Note: the PDK is modified. The flow below ran on IHP SG13G2 with a modified .lib file, in which the cells' delays, pin capacitances and power were randomly rescaled. The results are therefore not those of the original IHP SG13G2. The other PDK files (.lef, .gds, wire RC) are unchanged.

`config.mk`:
```
export PLATFORM = ihp-sg13g2
export DESIGN_NAME = plc_timer_bank
export DESIGN_NICKNAME = d
export VERILOG_FILES = /design/src/rtl/plc_timer_bank.sv
export SDC_FILE = /design/constraint.sdc
export NUM_CORES = 1
export LEC_CHECK = 0
export BUFFER_PORTS_ARGS = -buffer_cell sg13g2_buf_2
export CORE_ASPECT_RATIO = 0.5
export CORE_MARGIN = 30
export CORE_UTILIZATION = 23
export CTS_BUF_LIST = sg13g2_buf_4
export CTS_CLUSTER_DIAMETER = 50
export DETAILED_ROUTE_END_ITERATION = 8
export LIB_FILES = /design/modified/sg13g2_stdcell_typ_1p20V_25C.lib
export SLEW_MARGIN = 20
export SYNTH_ARGS = -nofsm -noshare
export SYNTH_HDL_FRONTEND = slang
export SYNTH_SLANG_ARGS = --single-unit
```
`constraint.sdc`:
```
create_clock -name clk -period 2.2 [get_ports clk]
set_input_delay 0.11 -clock clk [delete_from_list [all_inputs] [get_ports clk]]
set_output_delay 0.11 -clock clk [all_outputs]
set_load 0.05 [all_outputs]
```
`src/rtl/plc_timer_bank.sv`:
```
`default_nettype none
// +--------------------------------------------------------------------------+
// | Module      : plc_timer_bank                                             |
// | Description : Bank of NUM_TIMERS PLC timers (TON / TOF / RTO) sharing a  |
// |               prescaled time base; rung inputs latched on scan_commit.   |
// |               Define PLC_TIMER_DN_EDGE_EN to add the dn_rise output.     |
// | Revision    : 1.0 - initial release                                      |
// +--------------------------------------------------------------------------+
module plc_timer_bank #(
    parameter int NUM_TIMERS = 4,
    parameter int ACC_W      = 32,
    parameter int TICK_DIV   = 50000,
    parameter int SEL_W      = 2
) (
    input  logic                        clk,
    input  logic                        rst,
    input  logic                        scan_commit,
    input  logic [NUM_TIMERS-1:0]       en,
    input  logic [NUM_TIMERS-1:0]       res,
    input  logic [2*NUM_TIMERS-1:0]     mode,
    input  logic                        pre_wr,
    input  logic [SEL_W-1:0]            pre_sel,
    input  logic [ACC_W-1:0]            pre_data,
    output logic [NUM_TIMERS-1:0]       dn,
    output logic [NUM_TIMERS-1:0]       tt,
    output logic [NUM_TIMERS-1:0]       en_out,
`ifdef PLC_TIMER_DN_EDGE_EN
    output logic [NUM_TIMERS-1:0]       dn_rise,
`endif
    output logic [NUM_TIMERS*ACC_W-1:0] acc
);

    localparam int                  c_PRESC_W   = (TICK_DIV > 1) ? $clog2(TICK_DIV) : 1;
    localparam logic [c_PRESC_W-1:0] c_PRESC_LAST = c_PRESC_W'(TICK_DIV - 1);

    localparam logic [1:0] c_MODE_TON = 2'b00;
    localparam logic [1:0] c_MODE_TOF = 2'b01;
    localparam logic [1:0] c_MODE_RTO = 2'b10;

    logic [c_PRESC_W-1:0]    r_presc;
    logic                    w_tick;
    logic [NUM_TIMERS-1:0]   r_en_q;
    logic [NUM_TIMERS-1:0]   r_res_q;
    logic [2*NUM_TIMERS-1:0] r_mode_q;

    // Free-running time base; tick is the last count of each period.
    always_ff @(posedge clk) begin
        if (rst) begin
            r_presc <= '0;
        end else if (r_presc == c_PRESC_LAST) begin
            r_presc <= '0;
        end else begin
            r_presc <= r_presc + c_PRESC_W'(1);
        end
    end

    assign w_tick = (r_presc == c_PRESC_LAST);

    always_ff @(posedge clk) begin
        if (rst) begin
            r_en_q   <= '0;
            r_res_q  <= '0;
            r_mode_q <= '0;
        end else if (scan_commit) begin
            r_en_q   <= en;
            r_res_q  <= res;
            r_mode_q <= mode;
        end
    end

    assign en_out = r_en_q;

    generate
        for (genvar gi = 0; gi < NUM_TIMERS; gi++) begin : g_ch
            logic [ACC_W-1:0] r_pre;
            logic [ACC_W-1:0] r_acc;
            logic             r_dn;
            logic             r_tt;
            logic [ACC_W-1:0] w_acc_run;
            logic [ACC_W-1:0] w_acc_hold;
            logic [ACC_W-1:0] w_acc_n;
            logic             w_dn_n;
            logic             w_tt_n;
            logic [1:0]       w_mode;

            assign w_mode = r_mode_q[2*gi +: 2];

            // Advance one step per tick while below preset; otherwise sit at
            // preset, which also clamps acc after a preset is lowered.
            assign w_acc_run  = (r_acc < r_pre) ? (r_acc + ACC_W'(w_tick)) : r_pre;
            assign w_acc_hold = (r_acc < r_pre) ? r_acc : r_pre;

            always_comb begin
                w_acc_n = '0;
                w_dn_n  = 1'b0;
                w_tt_n  = 1'b0;
                if (!r_res_q[gi]) begin
                    case (w_mode)
                        c_MODE_TOF: begin
                            if (r_en_q[gi]) begin
                                w_dn_n = 1'b1;
                            end else begin
                                w_acc_n = w_acc_run;
                                w_tt_n  = (w_acc_run < r_pre);
                                w_dn_n  = (w_acc_run < r_pre);
                            end
                        end
                        c_MODE_RTO: begin
                            if (r_en_q[gi]) begin
                                w_acc_n = w_acc_run;
                                w_tt_n  = (w_acc_run < r_pre);
                                w_dn_n  = !(w_acc_run < r_pre);
                            end else begin
                                w_acc_n = w_acc_hold;
                                w_dn_n  = r_dn;
                            end
                        end
                        default: begin
                            if (r_en_q[gi]) begin
                                w_acc_n = w_acc_run;
                                w_tt_n  = (w_acc_run < r_pre);
                                w_dn_n  = !(w_acc_run < r_pre);
                            end
                        end
                    endcase
                end
            end

            always_ff @(posedge clk) begin
                if (rst) begin
                    r_pre <= '0;
                end else if (pre_wr && (32'(pre_sel) == gi)) begin
                    r_pre <= pre_data;
                end
            end

            always_ff @(posedge clk) begin
                if (rst) begin
                    r_acc <= '0;
                    r_dn  <= 1'b0;
                    r_tt  <= 1'b0;
                end else begin
                    r_acc <= w_acc_n;
                    r_dn  <= w_dn_n;
                    r_tt  <= w_tt_n;
                end
            end

`ifdef PLC_TIMER_DN_EDGE_EN
            logic r_dn_rise;

            always_ff @(posedge clk) begin
                if (rst) begin
                    r_dn_rise <= 1'b0;
                end else begin
                    r_dn_rise <= w_dn_n & ~r_dn;
                end
            end

            assign dn_rise[gi] = r_dn_rise;
`endif

            assign acc[gi*ACC_W +: ACC_W] = r_acc;
            assign dn[gi]                 = r_dn;
            assign tt[gi]                 = r_tt;
        end
    endgenerate

endmodule
`default_nettype wire
```
`ihp-sg13g2_excerpts/config.mk`:
```
# From ihp-sg13g2/config.mk (excerpt)
# The design's config.mk overrides what is set with ?=.
export DONT_USE_CELLS += \
sg13g2_lgcp_1 \
sg13g2_sighold \
sg13g2_slgcp_1 \
sg13g2_dfrbp_2
export CORE_MARGIN ?= 17.5
export PLACE_DENSITY ?= 0.65
export MIN_ROUTING_LAYER    ?= Metal2
export MAX_ROUTING_LAYER    ?= Metal5
```
`ihp-sg13g2_excerpts/tech.lef`:
```
# From ihp-sg13g2/lef/sg13g2_tech.lef (excerpt)
LAYER Metal1
  TYPE ROUTING ;
  DIRECTION HORIZONTAL ;
  PITCH 0.42 ;
  WIDTH 0.16 ;
END Metal1
LAYER Metal2
  TYPE ROUTING ;
  DIRECTION VERTICAL ;
  PITCH 0.48 ;
  WIDTH 0.20 ;
END Metal2
LAYER Metal3
  TYPE ROUTING ;
  DIRECTION HORIZONTAL ;
  PITCH 0.42 ;
  WIDTH 0.20 ;
END Metal3
LAYER Metal4
  TYPE ROUTING ;
  DIRECTION VERTICAL ;
  PITCH 0.48 ;
  WIDTH 0.20 ;
END Metal4
LAYER Metal5
  TYPE ROUTING ;
  DIRECTION HORIZONTAL ;
  PITCH 0.42 ;
  WIDTH 0.20 ;
END Metal5
# From ihp-sg13g2/lef/sg13g2_stdcell.lef (excerpt)
SITE CoreSite
  CLASS CORE ;
  SIZE 0.48 BY 3.78 ;
END CoreSite
```
`ihp-sg13g2_excerpts/setRC.tcl`:
```
# From ihp-sg13g2/setRC.tcl (excerpt)
# kohm/um and pF/um, for estimates until the routed wires are extracted.
set_layer_rc -layer Metal2 -resistance 2.53519E-03 -capacitance 1.69121E-04
set_layer_rc -layer Metal3 -resistance 1.54329E-03 -capacitance 1.82832E-04
set_layer_rc -layer Metal4 -resistance 6.31424E-04 -capacitance 1.66454E-04
set_layer_rc -layer Metal5 -resistance 6.84051E-04 -capacitance 8.57431E-05
set_wire_rc -signal -resistance 2.07259E-03 -capacitance 1.73072E-04
set_wire_rc -clock -resistance 2.48603E-03 -capacitance 1.44812E-04
```
`ihp-sg13g2_excerpts/modified/cells.lib`:
```
/* Modified .lib (not the original IHP SG13G2 values) */
/* Excerpt of the modified library that the flow read. Cells: for some kinds of gate, the type with
   the most instances after synthesis. It also covers part of the worst setup path after synthesis.
   Some of that path's arcs have their delay table, with only the index points near the path's slews
   and loads. Of an arc's conditions, only those that set its delay on the path are kept. The other
   tables are samples, cut to their first index points. Other cells, attributes and tables are
   omitted. */
/* /design/modified/sg13g2_stdcell_typ_1p20V_25C.lib (modified) */
library (sg13g2_stdcell_typ_1p20V_25C) {
  delay_model : table_lookup;
  capacitive_load_unit (1,pf);
  leakage_power_unit : "1pW";
  time_unit : "1ns";
  voltage_unit : "1V";
  nom_voltage : 1.2;
  power_lut_template (POWER_7x7ds1) {
    variable_1 : input_transition_time;
    variable_2 : total_output_net_capacitance;
  }
  lu_table_template (TIMING_DELAY_7x7ds1) {
    variable_1 : input_net_transition;
    variable_2 : total_output_net_capacitance;
  }
  power_lut_template (passive_POWER_7x1ds1) {
    variable_1 : input_transition_time;
  }
  cell (sg13g2_a21oi_1) {
    area : 9.072;
    cell_leakage_power : 80.1339;
    pin (Y) {
      direction : "output";
      function : "!((A1*A2)+B1)";
    }
    pin (A1) {
      direction : "input";
      capacitance : 0.002381;
    }
    pin (A2) {
      direction : "input";
      capacitance : 0.0024091;
    }
    pin (B1) {
      direction : "input";
      capacitance : 0.00227385;
    }
  }
  cell (sg13g2_a221oi_1) {
    area : 14.5152;
    pin (Y) {
      direction : "output";
      function : "!((A1*A2)+(B1*B2)+C1)";
      timing () {
        related_pin : "C1";
        timing_sense : negative_unate;
        timing_type : combinational;
        when : "(!A1 * !A2 * B1 * !B2)";
        cell_fall (TIMING_DELAY_7x7ds1) {
          index_1 ("0.0186, 0.0966");
          index_2 ("0.001, 0.0234, 0.039");
          values ( \
            "0.0186229, 0.0567277, 0.0823812", \
            "0.0371822, 0.0911991, 0.118908" \
          );
        }
      }
    }
    pin (A1) {
      direction : "input";
      capacitance : 0.00234357;
    }
    pin (A2) {
      direction : "input";
      capacitance : 0.00237195;
    }
    pin (B1) {
      direction : "input";
      capacitance : 0.00231038;
    }
    pin (B2) {
      direction : "input";
      capacitance : 0.00238627;
    }
    pin (C1) {
      direction : "input";
      capacitance : 0.00225616;
    }
  }
  cell (sg13g2_and2_1) {
    area : 9.072;
    cell_leakage_power : 88.0704;
    pin (X) {
      direction : "output";
      function : "(A*B)";
    }
    pin (A) {
      direction : "input";
      capacitance : 0.0021866;
    }
    pin (B) {
      direction : "input";
      capacitance : 0.00218106;
    }
  }
  cell (sg13g2_and3_2) {
    area : 12.7008;
    pin (X) {
      direction : "output";
      function : "(A*B*C)";
      timing () {
        related_pin : "B";
        timing_sense : positive_unate;
        timing_type : combinational;
        cell_rise (TIMING_DELAY_7x7ds1) {
          index_1 ("0.0186, 0.0966");
          index_2 ("0.001, 0.0468, 0.078");
          values ( \
            "0.124727, 0.216345, 0.262932", \
            "0.158192, 0.250219, 0.297044" \
          );
        }
      }
    }
    pin (A) {
      direction : "input";
      capacitance : 0.00219684;
    }
    pin (B) {
      direction : "input";
      capacitance : 0.00217061;
    }
    pin (C) {
      direction : "input";
      capacitance : 0.00217394;
    }
  }
  cell (sg13g2_buf_1) {
    area : 7.2576;
    cell_leakage_power : 78.3251;
    pin (X) {
      direction : "output";
      function : "A";
      timing () {
        related_pin : "A";
        timing_sense : positive_unate;
        timing_type : combinational;
        cell_rise (TIMING_DELAY_7x7ds1) {
          index_1 ("0.0186, 0.0966, 0.174");
          index_2 ("0.001, 0.0234");
          values ( \
            "0.0303175, 0.0703421", \
            "0.0506143, 0.0910291", \
            "0.0633107, 0.104175" \
          );
        }
      }
      internal_power () {
        related_pin : "A";
        rise_power (POWER_7x7ds1) {
          index_1 ("0.0186, 0.0966, 0.174");
          index_2 ("0.001, 0.0234, 0.039");
          values ( \
            "0.005943, 0.0063694, 0.00635845", \
            "0.00566077, 0.00601027, 0.00609015", \
            "0.00570028, 0.00595667, 0.00596564" \
          );
        }
      }
    }
    pin (A) {
      direction : "input";
      capacitance : 0.00199178;
    }
  }
  cell (sg13g2_dfrbpq_1) {
    area : 48.9888;
    cell_leakage_power : 393.097;
    pin (Q) {
      direction : "output";
      function : "IQ";
      timing () {
        related_pin : "CLK";
        timing_sense : non_unate;
        timing_type : rising_edge;
        cell_rise (TIMING_DELAY_7x7ds1) {
          index_1 ("0.0186, 0.0966, 0.174");
          index_2 ("0.039, 0.0648, 0.108");
          values ( \
            "0.188059, 0.239087, 0.323962", \
            "0.215225, 0.265999, 0.35093", \
            "0.233356, 0.284122, 0.369027" \
          );
        }
      }
    }
    pin (CLK) {
      direction : "input";
      capacitance : 0.00252041;
      internal_power () {
        rise_power (passive_POWER_7x1ds1) {
          index_1 ("0.0186, 0.0966, 0.174");
          values ( \
            "0.0192214, 0.0185493, 0.0185952" \
          );
        }
      }
    }
    pin (D) {
      direction : "input";
      capacitance : 0.00129185;
    }
    pin (RESET_B) {
      direction : "input";
      capacitance : 0.00462886;
    }
    ff (IQ,IQN) {
      clear : "RESET_B'";
      clocked_on : "CLK";
      next_state : "D";
    }
  }
  cell (sg13g2_inv_1) {
    area : 5.4432;
    cell_leakage_power : 35.2818;
    pin (Y) {
      direction : "output";
      function : "!(A)";
      timing () {
        related_pin : "A";
        timing_sense : negative_unate;
        timing_type : combinational;
        cell_rise (TIMING_DELAY_7x7ds1) {
          index_1 ("0.0186, 0.0966");
          index_2 ("0.001, 0.0234");
          values ( \
            "0.0143953, 0.0594278", \
            "0.0278834, 0.0891653" \
          );
        }
      }
    }
    pin (A) {
      direction : "input";
      capacitance : 0.00249468;
    }
  }
  cell (sg13g2_mux2_1) {
    area : 18.144;
    cell_leakage_power : 184.754;
    pin (X) {
      direction : "output";
      function : "(!S*A0)+(S*A1)";
      timing () {
        related_pin : "A0";
        timing_sense : positive_unate;
        timing_type : combinational;
        cell_rise (TIMING_DELAY_7x7ds1) {
          index_1 ("0.0186, 0.0966");
          index_2 ("0.001, 0.0234, 0.039");
          values ( \
            "0.0544337, 0.103091, 0.133675", \
            "0.0789026, 0.127789, 0.15844" \
          );
        }
      }
    }
    pin (A0) {
      direction : "input";
      capacitance : 0.0030308;
    }
    pin (A1) {
      direction : "input";
      capacitance : 0.00314422;
    }
    pin (S) {
      direction : "input";
      capacitance : 0.00550484;
    }
  }
  cell (sg13g2_nand2_1) {
    area : 7.2576;
    cell_leakage_power : 48.7474;
    pin (Y) {
      direction : "output";
      function : "!(A*B)";
      internal_power () {
        related_pin : "B";
        rise_power (POWER_7x7ds1) {
          index_1 ("0.0186, 0.0966, 0.174");
          index_2 ("0.001, 0.0234, 0.039");
          values ( \
            "0.00191815, 0.00206323, 0.00203896", \
            "0.00176814, 0.00192937, 0.00193448", \
            "0.00188254, 0.00186873, 0.00190522" \
          );
        }
      }
    }
    pin (A) {
      direction : "input";
      capacitance : 0.00288593;
    }
    pin (B) {
      direction : "input";
      capacitance : 0.00297812;
    }
  }
  cell (sg13g2_nand2b_1) {
    area : 9.072;
    pin (Y) {
      direction : "output";
      function : "!(!A_N*B)";
      timing () {
        related_pin : "B";
        timing_sense : negative_unate;
        timing_type : combinational;
        cell_fall (TIMING_DELAY_7x7ds1) {
          index_1 ("0.0966, 0.174");
          index_2 ("0.001, 0.0234, 0.039");
          values ( \
            "0.0605574, 0.166286, 0.230519", \
            "0.0746716, 0.196843, 0.264276" \
          );
        }
      }
    }
    pin (A_N) {
      direction : "input";
      capacitance : 0.00224218;
    }
    pin (B) {
      direction : "input";
      capacitance : 0.00302537;
    }
  }
  cell (sg13g2_nor2_1) {
    area : 7.2576;
    cell_leakage_power : 84.582;
    pin (Y) {
      direction : "output";
      function : "!(A+B)";
    }
    pin (A) {
      direction : "input";
      capacitance : 0.00310149;
    }
    pin (B) {
      direction : "input";
      capacitance : 0.00297744;
    }
  }
  cell (sg13g2_nor4_1) {
    area : 10.8864;
    pin (Y) {
      direction : "output";
      function : "!(A+B+C+D)";
      timing () {
        related_pin : "D";
        timing_sense : negative_unate;
        timing_type : combinational;
        cell_rise (TIMING_DELAY_7x7ds1) {
          index_1 ("0.0186, 0.0966");
          index_2 ("0.001, 0.0234");
          values ( \
            "0.0613029, 0.292988", \
            "0.0823367, 0.314898" \
          );
        }
      }
    }
    pin (A) {
      direction : "input";
      capacitance : 0.00304648;
    }
    pin (B) {
      direction : "input";
      capacitance : 0.00306306;
    }
    pin (C) {
      direction : "input";
      capacitance : 0.00303178;
    }
    pin (D) {
      direction : "input";
      capacitance : 0.00288924;
    }
  }
  cell (sg13g2_o21ai_1) {
    area : 9.072;
    cell_leakage_power : 108.91;
    pin (Y) {
      direction : "output";
      function : "!((A1+A2)*B1)";
      timing () {
        related_pin : "A2";
        timing_sense : negative_unate;
        timing_type : combinational;
        cell_fall (TIMING_DELAY_7x7ds1) {
          index_1 ("0.0186, 0.0966");
          index_2 ("0.001, 0.0234");
          values ( \
            "0.0239867, 0.0815405", \
            "0.038165, 0.102932" \
          );
        }
      }
    }
    pin (A1) {
      direction : "input";
      capacitance : 0.00320297;
    }
    pin (A2) {
      direction : "input";
      capacitance : 0.00317357;
    }
    pin (B1) {
      direction : "input";
      capacitance : 0.00304915;
    }
  }
  cell (sg13g2_or2_1) {
    area : 9.072;
    cell_leakage_power : 68.937;
    pin (X) {
      direction : "output";
      function : "(A+B)";
      timing () {
        related_pin : "A";
        timing_sense : positive_unate;
        timing_type : combinational;
        cell_rise (TIMING_DELAY_7x7ds1) {
          index_1 ("0.0186, 0.0966, 0.174");
          index_2 ("0.001, 0.0234, 0.039");
          values ( \
            "0.035511, 0.0770748, 0.104438", \
            "0.0589242, 0.100818, 0.128214", \
            "0.0740231, 0.116464, 0.143835" \
          );
        }
      }
    }
    pin (A) {
      direction : "input";
      capacitance : 0.00254281;
    }
    pin (B) {
      direction : "input";
      capacitance : 0.00236603;
    }
  }
  cell (sg13g2_tiehi) {
    area : 7.2576;
    cell_leakage_power : 63.8727;
    pin (L_HI) {
      direction : "output";
      function : "1";
    }
  }
  cell (sg13g2_xnor2_1) {
    area : 14.5152;
    cell_leakage_power : 134.389;
    pin (Y) {
      direction : "output";
      function : "!(A^B)";
      timing () {
        related_pin : "A";
        timing_sense : non_unate;
        timing_type : combinational;
        cell_rise (TIMING_DELAY_7x7ds1) {
          index_1 ("0.0186, 0.0966, 0.174");
          index_2 ("0.001, 0.0234, 0.039");
          values ( \
            "0.0315497, 0.108121, 0.160281", \
            "0.0475239, 0.126778, 0.17915", \
            "0.0574474, 0.142893, 0.195717" \
          );
        }
      }
    }
    pin (A) {
      direction : "input";
      capacitance : 0.00517205;
    }
    pin (B) {
      direction : "input";
      capacitance : 0.00468125;
    }
  }
}
```
The following results are with the modified .lib, not the original.
Use of the excerpt's cells after synthesis
Cells by type: nand2_1 (count 512, area 3715.9 sq um); buf_1 (count 495, area 3592.5 sq um); a21oi_1 (count 354, area 3211.5 sq um); dfrbpq_1 (count 296, area 14500.7 sq um); o21ai_1 (count 247, area 2240.8 sq um); nor2_1 (count 223, area 1618.4 sq um); inv_1 (count 146, area 794.7 sq um); nand2b_1 (count 134, area 1215.6 sq um); xnor2_1 (count 118, area 1712.8 sq um); and2_1 (count 55, area 499.0 sq um); a221oi_1 (count 54, area 783.8 sq um); nor4_1 (count 36, area 391.9 sq um); mux2_1 (count 35, area 635.0 sq um); or2_1 (count 19, area 172.4 sq um); and3_2 (count 4, area 50.8 sq um); tiehi (count 1, area 7.3 sq um); types not in the excerpt (22) (count 658, area 7149.2 sq um); all cells (count 3387, area 42292.3 sq um).

Slew, load and delay along the worst setup path after synthesis
OpenSTA, ideal clock, no wires.

Path kind: register -> register. Launch clock arrival: 0.0000 ns.

Arcs: dfrbpq_1 (pins CLK->Q, edge in and out rise->rise, slew at the input 0.0000 ns, load 0.0520 pF, arc delay 0.2074 ns); buf_1 (pins A->X, edge in and out rise->rise, slew at the input 0.1546 ns, load 0.0229 pF, arc delay 0.1001 ns); and3_1 (pins B->X, edge in and out rise->rise, slew at the input 0.0627 ns, load 0.0020 pF, arc delay 0.1235 ns); buf_1 (pins A->X, edge in and out rise->rise, slew at the input 0.0302 ns, load 0.0106 pF, arc delay 0.0506 ns); and4_1 (pins D->X, edge in and out rise->rise, slew at the input 0.0326 ns, load 0.0023 pF, arc delay 0.1541 ns); buf_2 (pins A->X, edge in and out rise->rise, slew at the input 0.0375 ns, load 0.0269 pF, arc delay 0.0640 ns); and3_2 (pins B->X, edge in and out rise->rise, slew at the input 0.0402 ns, load 0.0023 pF, arc delay 0.1367 ns); buf_2 (pins A->X, edge in and out rise->rise, slew at the input 0.0338 ns, load 0.0212 pF, arc delay 0.0576 ns); and3_1 (pins A->X, edge in and out rise->rise, slew at the input 0.0333 ns, load 0.0023 pF, arc delay 0.1035 ns); buf_2 (pins A->X, edge in and out rise->rise, slew at the input 0.0314 ns, load 0.0167 pF, arc delay 0.0526 ns); and4_1 (pins D->X, edge in and out rise->rise, slew at the input 0.0280 ns, load 0.0023 pF, arc delay 0.1524 ns); buf_2 (pins A->X, edge in and out rise->rise, slew at the input 0.0400 ns, load 0.0236 pF, arc delay 0.0617 ns); o21ai_1 (pins A2->Y, edge in and out rise->fall, slew at the input 0.0363 ns, load 0.0028 pF, arc delay 0.0319 ns); nor4_1 (pins D->Y, edge in and out fall->rise, slew at the input 0.0245 ns, load 0.0031 pF, arc delay 0.0851 ns); nand2b_1 (pins B->Y, edge in and out rise->fall, slew at the input 0.0998 ns, load 0.0031 pF, arc delay 0.0710 ns); nor4_1 (pins A->Y, edge in and out fall->rise, slew at the input 0.0408 ns, load 0.0022 pF, arc delay 0.1187 ns); a21o_1 (pins A2->X, edge in and out rise->rise, slew at the input 0.0898 ns, load 0.0023 pF, arc delay 0.0883 ns); buf_2 (pins A->X, edge in and out rise->rise, slew at the input 0.0198 ns, load 0.0076 pF, arc delay 0.0407 ns); a221oi_1 (pins C1->Y, edge in and out rise->fall, slew at the input 0.0169 ns, load 0.0028 pF, arc delay 0.0212 ns); nor4_1 (pins D->Y, edge in and out fall->rise, slew at the input 0.0494 ns, load 0.0013 pF, arc delay 0.0725 ns).

Arrival: 1.7936 ns. Required time: 2.1049 ns. Setup slack: 0.3113 ns.

The following results are with the modified .lib, not the original.
==> metrics <==
status=finished with violations; violated checks=max-fanout violations; IO buf count=193; mean instance size in the synthesized netlist=12.5 um^2; number of tap cells added at floorplan=0; final setup margin=0.127 ns; clock latency reported for the late side of the worst-skew pair=0.29 ns; antenna violations before repair=0; starting density of the core=23.1%; ANT nets after route=0; Die Ht=363 um; non-filler cells in the finished layout=3778; Power Dens Cells=448 nW/um^2; Synthesis Warnings=1; startpoint of the most critical register-to-register path=g_ch[2].r_acc[9]$_SDFFE_PP0P_; transition time at the pin with the least slew margin=0.541 ns; final count of pins violating max slew=0; largest cells by area after synthesis=sg13g2_dfrbpq_1 34%, sg13g2_nand2_1 8.8%, sg13g2_buf_1 8.5%, sg13g2_a21oi_1 7.6%, sg13g2_o21ai_1 5.3%; number of buffers inserted during clock tree synthesis=80; area of the die=242000 um^2; top_reg_cell synth=sg13g2_dfrbpq_1; switching power share of the total=20.1%; maximum clock frequency=482 MHz; Leak Pwr=9320 nW; Setup-failing EPs final=0; detailed placer's ending HPWL=89400 um; Final min period=2.07 ns; maximum level of the CTS H-tree=4; clock transition at the register clock pins on the worst setup and hold paths after CTS=0.03 ns; buffer levels on the longest clock path=3; FF+latch count, synth=296; crit path max fanout=8; total DRC errors in the routed layout=0; num rows=80; Avg Vias per Cell=6.30; Metal2 routing resource usage after global routing=15.6%; cell-internal power=16.7 mW; Clk network pwr share=15.0%; Setup crit end kind=flip-flop; relative contribution of combinational cells to total power=20.2%; post-detailed-route wirelength per cell=30.0 um; Final Hold Slack=0.0664 ns; vias in the first global route=22424; Critical path origin=g_ch[2].r_acc[9]$_SDFFE_PP0P_; Ports=194; CTS root buffer=sg13g2_buf_4; switching pwr=4.19 mW; Metal3 Usage GRT=8.35%; global-route wire length before repair=165000 um; critical path class=flip-flop to flip-flop; Tightest Hold Check Type=input port to flip-flop; clock tree from TritonCTS=built; share of post-route cells with drive strength above 1=9.43%; largest net degree at the start of global routing=17; area of the core=183000 um^2; Yosys top cell by area=sg13g2_dfrbpq_1; total number of vias=23813; total routing usage reported by global routing=5.85%; weighted congestion reported at the end of routability-driven placement=0.488; number of nets in the layout=3792; cell area after synthesis=42300 um^2; worst endpoint data arrival time=2.27 ns; area grow syn2layout=10.1%; DRT Wirelength=113000 um; crit share post-route=94.2%; global routing Metal4 resource utilization=0.122%; Initial DRT Pass Iterations=5; Post-Place Worst Slack=0.0427 ns; Rel. slew slack=78.4%; Seq/Total Area, Yosys=34.3%; Post-Synthesis Cells=3387; final hold violation count=0; number of max-fanout violations in the final report=2; top-area cell type share of the netlist area=34.3%; die boundary width=666 um; sum of overflow across all layers after global routing=0; final core area utilization=25.4%; busiest grt layer=Metal2; max cap viols=0; CTS sink cnt=296; Unique masters post-synth=38; critical path launch point type=flip-flop; unrepaired setup endpoints after global routing=true; Fillers=12856; skew final=0.0240 ns; Max IR drop VDD=0.0186 V; count of routing violations after the opening detailed-route iteration=1577; startpoint of the most critical hold path=scan_commit; total placed cells including tap cells=3587; Seq pwr share=64.8%; required time at the endpoint of the critical path=2.39 ns
==> path summary, 6_finish.rpt <==
check | endpoint | slack, ns | cells after the start
setup reg to reg | g_ch[2].r_dn$_SDFFE_PP0P_ | 0.13 | 13
hold reg to reg | g_ch[0].r_dn$_SDFFE_PP0P_ | 0.21 | 1
setup / recovery | g_ch[2].r_dn$_SDFFE_PP0P_ | 0.13 | 13
hold / removal | r_mode_q[0]$_SDFFE_PP0P_ | 0.07 | 4
==> routing by layer <==
| metal | up-vias | wire, um |
|---|---|---|
| Metal4 | 2 | 6550 |
| Metal2 | 11086 | 62100 |
| Metal5 | - | 14 |
| Metal3 | 879 | 44700 |
| Metal1 | 11846 | - |
==> flip-flops by register name, summed over array words and instances (netlist names) <==
signal	cells
en_out	4
g_ch.r_acc	128
g_ch.r_dn	4
g_ch.r_pre	128
g_ch.r_tt	4
r_mode_q	8
r_presc	16
r_res_q	4
==> synthesized netlist by cell type (2+ instances only) <==
cell             number
sg13g2_nand2_1      512
sg13g2_buf_1        495
sg13g2_a21oi_1      354
sg13g2_dfrbpq_1     296
sg13g2_o21ai_1      247
sg13g2_nor2_1       223
sg13g2_inv_1        146
sg13g2_nand2b_1     134
sg13g2_nand3_1      122
sg13g2_xnor2_1      118
sg13g2_nor2b_1       97
sg13g2_nor3_1        97
sg13g2_nand4_1       70
sg13g2_a21o_1        56
sg13g2_and2_1        55
sg13g2_a221oi_1      54
sg13g2_a22oi_1       36
sg13g2_nor4_1        36
sg13g2_mux2_1        35
sg13g2_xor2_1        30
sg13g2_and3_1        26
sg13g2_buf_2         26
sg13g2_and4_1        19
sg13g2_nand3b_1      19
sg13g2_or2_1         19
sg13g2_or3_1         16
sg13g2_or4_1         10
sg13g2_buf_4          7
sg13g2_nor4_2         7
sg13g2_nor3_2         6
sg13g2_nor2_2         5
sg13g2_and3_2         4
sg13g2_buf_8          3
sg13g2_a21oi_2        2
sg13g2_nand2_2        2
==> metrics by stage <==
step | total power, mW | setup TNS [ns] | instance area, um^2
after CTS | 20.8 | 0 | 46400
final | 20.9 | 0 | 46500
after floorplan | 16.7 | 0 | 44400
after global placement | 17.7 | 0 | 44000
after detailed placement | 17.7 | 0 | 44000
after global routing | 21.5 | -0.0144 | 46500
==> kinds of logic (layout without fill, tap and decap cells) <==
logic type	Yosys count	in the layout	synth area share, %
xor+xnor	148	148	5.08
compound gates	749	749	17.4
mux	35	35	1.50
buf+inv	677	771	11.3
simple gates	1481	1481	30.4
flops	296	296	34.3
other cells	1	298	0.0172
==> worst max-delay path, stage by stage, from the launching register on <==
cell             delay (ns)
sg13g2_dfrbpq_1        0.18
sg13g2_nand4_1         0.22
sg13g2_or3_1           0.18
sg13g2_or4_1           0.21
sg13g2_nor3_1          0.24
sg13g2_and2_1          0.19
sg13g2_nand2_1         0.10
sg13g2_xnor2_1         0.06
sg13g2_nand3_1         0.09
sg13g2_or4_1           0.14
sg13g2_o21ai_1         0.15
sg13g2_nand3_1         0.13
sg13g2_a21oi_1         0.06
sg13g2_nor3_1          0.04
==> power by group through the flow <==
| stage | registers (mW) | clock network, mW | logic [mW] |
|---|---|---|---|
| 2_1_floorplan | 13.7 | 0 | 3.01 |
| 3_3_place_gp | 13.6 | 0 | 4.10 |
| 3_5_place_dp | 13.6 | 0 | 4.10 |
| 4_1_cts | 13.5 | 3.12 | 4.18 |
| 5_1_grt | 13.6 | 3.39 | 4.59 |
| 6_report | 13.5 | 3.12 | 4.22 |
==> cell type report <==
| class | instances | area (um^2) | area share (%) |
|---|---|---|---|
| timing repair buffer | 505 | 4540 | 9.76 |
| multi-input combinational | 2413 | 23000 | 49.5 |
| sequential | 296 | 14500 | 31.2 |
| inverter | 146 | 795 | 1.71 |
| clock inverter | 39 | 339 | 0.729 |
| clock buffer | 81 | 1180 | 2.53 |
| antenna | 2 | 10.9 | 0.0234 |
| tie | 296 | 2150 | 4.62 |
==> what timing repair did <==
item | 4_1_cts | 5_1_grt
endpoints found under the setup margin | 0 | 7
endpoints found under the hold margin | 112 | 1
setup buffers | 0 | 14
hold buffers | 54 | 1
resized for setup | 0 | 12
==> cell usage in the layout (no fill, tap or decap), types with 96 or more instances in the layout <==
cell / count
sg13g2_nand2_1: 512
sg13g2_a21oi_1: 354
sg13g2_o21ai_1: 247
sg13g2_nand3_1: 122
sg13g2_nor2_1: 223
sg13g2_nor2b_1: 96
sg13g2_nand2b_1: 134
sg13g2_buf_2: 208
sg13g2_dfrbpq_1: 296
sg13g2_inv_1: 157
sg13g2_xnor2_1: 118
sg13g2_tiehi: 296
sg13g2_buf_1: 242
Note: power is estimated with default switching activity, not from simulation.
